$ cat src/rtl/regfile_wb_arbiter.sv
// rtl/regfile_wb_arbiter.sv - round-robin write-back arbiter with per-register pending-write scoreboard
module regfile_wb_arbiter #(
  parameter int DBITS = 32
) (
  input  logic             clk,
  input  logic             resetN,
  input  logic             req0,
  input  logic [3:0]       rd0,
  input  logic [DBITS-1:0] data0,
  output logic             ack0,
  input  logic             req1,
  input  logic [3:0]       rd1,
  input  logic [DBITS-1:0] data1,
  output logic             ack1,
  input  logic             rsvEn,
  input  logic [3:0]       rsvReg,
  output logic             rsvReady,
  input  logic [3:0]       rs1,
  input  logic [3:0]       rs2,
  output logic             rs1Busy,
  output logic             rs2Busy,
  output logic             wrtEn,
  output logic [3:0]       wrtReg,
  output logic [DBITS-1:0] wrtData
);

  logic             prio_q;
  logic             wrt_en_q;
  logic [3:0]       wrt_reg_q;
  logic [DBITS-1:0] wrt_data_q;
  logic [1:0]       pend_q [16];
  logic [1:0]       pend_d [16];
  logic             rsv_fire;

  // Grant: a lone requester always wins; on a tie the prio port wins
  always_comb begin
    ack0 = req0 & (~req1 | ~prio_q);
    ack1 = req1 & (~req0 |  prio_q);
  end

  assign rsvReady = (pend_q[rsvReg] != 2'd3);
  assign rsv_fire = rsvEn & rsvReady;
  assign rs1Busy  = (pend_q[rs1] != 2'd0);
  assign rs2Busy  = (pend_q[rs2] != 2'd0);

  assign wrtEn    = wrt_en_q;
  assign wrtReg   = wrt_reg_q;
  assign wrtData  = wrt_data_q;

  // Scoreboard next state: reserve and commit on the same register cancel out;
  // a commit to an idle register leaves it at zero
  always_comb begin
    for (int r = 0; r < 16; r++) begin
      pend_d[r] = pend_q[r];
      if (rsv_fire && (rsvReg == 4'(r)) && !(wrt_en_q && (wrt_reg_q == 4'(r)))) begin
        pend_d[r] = pend_q[r] + 2'd1;
      end else if (wrt_en_q && (wrt_reg_q == 4'(r)) && !(rsv_fire && (rsvReg == 4'(r)))) begin
        if (pend_q[r] != 2'd0) begin
          pend_d[r] = pend_q[r] - 2'd1;
        end
      end
    end
  end

  // Priority flips away from whichever port was just granted
  always_ff @(posedge clk or negedge resetN) begin
    if (!resetN) begin
      prio_q <= 1'b0;
    end else if (ack0) begin
      prio_q <= 1'b1;
    end else if (ack1) begin
      prio_q <= 1'b0;
    end
  end

  // Output stage: launch the granted write; address/data hold when idle
  always_ff @(posedge clk or negedge resetN) begin
    if (!resetN) begin
      wrt_en_q   <= 1'b0;
      wrt_reg_q  <= 4'd0;
      wrt_data_q <= '0;
    end else begin
      wrt_en_q <= ack0 | ack1;
      if (ack0) begin
        wrt_reg_q  <= rd0;
        wrt_data_q <= data0;
      end else if (ack1) begin
        wrt_reg_q  <= rd1;
        wrt_data_q <= data1;
      end
    end
  end

  // Pending-write counters
  always_ff @(posedge clk or negedge resetN) begin
    if (!resetN) begin
      for (int r = 0; r < 16; r++) begin
        pend_q[r] <= 2'd0;
      end
    end else begin
      for (int r = 0; r < 16; r++) begin
        pend_q[r] <= pend_d[r];
      end
    end
  end

endmodule

$ cat config.mk
export PLATFORM = ihp-sg13g2
export DESIGN_NAME = regfile_wb_arbiter
export DESIGN_NICKNAME = d
export VERILOG_FILES = /design/src/rtl/regfile_wb_arbiter.sv
export SDC_FILE = /design/constraint.sdc
export NUM_CORES = 1
export LEC_CHECK = 0
export BUFFER_PORTS_ARGS = -buffer_cell sg13g2_buf_2
export CORE_ASPECT_RATIO = 0.5
export CORE_MARGIN = 18
export CORE_UTILIZATION = 60
export CTS_BUF_LIST = sg13g2_buf_16
export DETAILED_ROUTE_END_ITERATION = 10
export HOLD_SLACK_MARGIN = 0.05
export PLACE_DENSITY_LB_ADDON = 0.12
export RECOVER_POWER = 50
export SETUP_SLACK_MARGIN = 0.02
export SYNTH_ARGS = -nofsm -noshare
export SYNTH_HDL_FRONTEND = slang
export SYNTH_SLANG_ARGS = --single-unit
$ cat constraint.sdc
create_clock -name clk -period 2.2 [get_ports clk]
set_input_delay 0.22 -clock clk [delete_from_list [all_inputs] [get_ports clk]]
set_output_delay 0.22 -clock clk [all_outputs]
set_load 0.005 [all_outputs]
==> flow_metrics.env <==
export IMPL_cpPeakStageDelay_ps=220
export IMPL_numCtsBuffers=17
export IMPL_diodes=0
export IMPL_taps=0
export IMPL_n_fill_cell=632
export IMPL_postCtsSetupBuffers=0
export IMPL_finalCritPeriodShare_pct=75.69
export IMPL_drc=0
export IMPL_p_leak_nw=303.4
export IMPL_die_w_um=207.5
export IMPL_yosysTopAreaCell="dfrbpq_1"
export IMPL_finalSetupViolations=0
export IMPL_ctsHoldBuffers=0
export IMPL_synthTopCellsByArea="dfrbpq_1 (39%), mux2_1 (7.8%), mux4_1 (6.9%)"
export IMPL_critPathTopFamily="buffers and inverters"
export IMPL_worst_pin_slew_ps=350.5
export IMPL_cp_cell_sequence="buf_2, buf_2, buf_1, mux4_1, a22oi_1, a22oi_1, buf_2, buf_1, nor2_2, nor4_1, nor3_1"
export IMPL_p_int_mw=3.529
export IMPL_cap_violations=0
export IMPL_post_place_ws_ps=396.3
export IMPL_clock_latency_ps=210
export IMPL_crit_buf_inv=5
export IMPL_synth_top_area_share_pct=38.88
export IMPL_criticalPathCategory="input port to flop"
export IMPL_crit_top_cell="buf_2"
export IMPL_p_clk_share_pct=34.4
export IMPL_relSlewSlack_pct=86.02
export IMPL_fin_hold_ws_ps=170.7
export IMPL_tns_ps=0
export IMPL_yosys_cell_types_count=30
export IMPL_hp_class="input port to flop"
export IMPL_power_frac_seq_pct=48.4
export IMPL_drv_fanout=1
export IMPL_wl_um=19100
export IMPL_syn_num_nets=636
export IMPL_root_buffer="buf_16"
export IMPL_switchingPower_mw=1.034
export IMPL_mostFrequentLayoutCells="buf_2 (98), buf_1 (87), dfrbpq_1 (70)"
export IMPL_dr_first_iter_drc_count=246
export IMPL_multiInputGateArea_um2=4589
export IMPL_numClockSinks=70
export IMPL_cts_tree="built"
export IMPL_grt_pass1_wl_um=29690
export IMPL_gp_congestion=0.5632
export IMPL_min_period_ps=1665
export IMPL_arrival_ps=1750
export IMPL_grt_overflow=0
export IMPL_powerDensity_nw_per_um2=429.6
export IMPL_syn_area_um2=8822
export IMPL_grt_usage_pct=10.36
export IMPL_syn_inst=547
export IMPL_avgSynthCellArea_um2=16.13
export IMPL_cts_max_level=4
export IMPL_yosysSeqAreaShare_pct=38.88
export IMPL_firstDrtPassIters=5
export IMPL_grt_max_degree=17
export IMPL_layout_commonest_cell="buf_2"
export IMPL_fmax_mhz=600.6
export IMPL_dp_hpwl_um=15090
export IMPL_fin_ws_ps=534.9
export IMPL_slowest_stage="a22oi_1"
export IMPL_io_pins=131
export IMPL_seqCellArea_um2=3429
export IMPL_die_area_um2=25260
export IMPL_syn_to_final_growth_pct=20.44
export IMPL_placed_cell_area_um2=9867
export IMPL_core_area_um2=14210
export IMPL_fin_area_um2=10630
export IMPL_endpoint_kind="flop"
export IMPL_grt_antenna_before_repair=0
export IMPL_comb_power_share_pct=17.2
export IMPL_ys_warn_count=1
export IMPL_fin_util_pct=74.77
export IMPL_violations="fanout limit"
export IMPL_status="finished with violations"
export IMPL_vias=4434
export IMPL_rsz0062_at_grt="false"
export IMPL_dieHeight_um=121.7
export IMPL_swShare_pct=22.66
export IMPL_synth_seq_cells=70
export IMPL_drv_slew=0
export IMPL_cts_resized_gates=0
export IMPL_start_util_pct=62.08
export IMPL_clk_path_buf_depth=2
export IMPL_clk_pin_slew_ps=20
export IMPL_drive_gt1_share_pct=19.47
export IMPL_skew_ps=4.620
export IMPL_ant_nets=0
export IMPL_fin_nets=800
export IMPL_grt_pass1_vias=4553
export IMPL_detail_route_wl_per_cell_um=26.57
export IMPL_final_hold_viol_count=0
export IMPL_worst_path_max_fanout=8
export IMPL_start_kind="input port"
export IMPL_crit_required_ps=2280
export IMPL_row_count=22
export IMPL_portBuffers=130
export IMPL_drt_vias_per_instance=6.167
export IMPL_ir_worst_vdd_mv=5.947
[stage by stage]
step	cells	total power, mW
3_5_place_dp	692	3.010
6_report	719	4.564
4_1_cts	719	4.592
2_1_floorplan	547	2.748
3_3_place_gp	692	2.988
5_1_grt	719	4.748
[final timing paths]
path | start | endpoint | slack (ps) | depth (start not counted)
worst max-delay path | rsvReg[0] | pend_q[5] | 530 | 11
worst min-delay path | data0[12] | wrtData[12] | 170 | 3
worst max register to register | pend_q[10] | pend_q[5] | 610 | 8
worst min register to register | pend_q[9] | pend_q[9] | 320 | 2
max in group asynchronous | resetN | pend_q[29] | 1250 | 4
min in group asynchronous | resetN | wrtData[23] | 310 | 1
[power by group through the flow]
stage	Sequential [mW]	Combinational (mW)	Clock, mW
2_1_floorplan	2.15	0.593	0
3_3_place_gp	2.21	0.775	0
3_5_place_dp	2.22	0.791	0
4_1_cts	2.21	0.795	1.58
5_1_grt	2.24	0.865	1.64
6_report	2.21	0.783	1.57
[worst register-to-register path, stage by stage, from the launching register on]
cell and delay [ps]:
dfrbpq_1 240, mux4_1 220, a22oi_1 70, a22oi_1 230
buf_2 170, buf_1 190, nor2_2 100, nor4_1 160
nor3_1 80
[synthesized netlist by cell type, drive strengths merged]
cell and instances:
a21oi 41, a22oi 21, and2 3, buf 39, dfrbpq 70, dlygate4sd2 1, inv 48, mux2 38
mux4 16, nand2 25, nand2b 15, nand3 13, nand3b 45, nand4 4, nor2 56, nor2b 4
nor3 27, nor4 6, o21ai 59, or2 9, xnor2 2, xor2 5
[logic make-up after synthesis]
family / count (synthesis) / share of synthesized area [%]
buf+inv: 88 / 9.112
xor+xnor: 7 / 1.152
compound gates: 121 / 12.87
mux: 54 / 14.73
simple gates: 207 / 23.26
flops: 70 / 38.88
[flip-flops by register name (all words and copies together), names as in the netlist]
| name | count |
|---|---|
| wrtData | 32 |
| prio_q | 1 |
| wrtReg | 4 |
| wrtEn | 1 |
| pend_q | 32 |
[metal layers]
layer / track usage (%) / wire (µm) / vias to the layer above
Metal1: - / - / 2331
Metal4: 0.03684 / 547 / 2
Metal5: 0 / 2 / -
Metal3: 16.73 / 8648 / 102
Metal2: 25.82 / 9905 / 1999
[area by class of cell]
type	instances	share of cell area (%)
multi-input combinational	389	43.19
sequential	70	32.27
timing repair buffer	185	14.31
clock buffer	17	7.258
inverter	48	2.459
clock inverter	10	0.5123
Power figures use the tool's default switching activity.
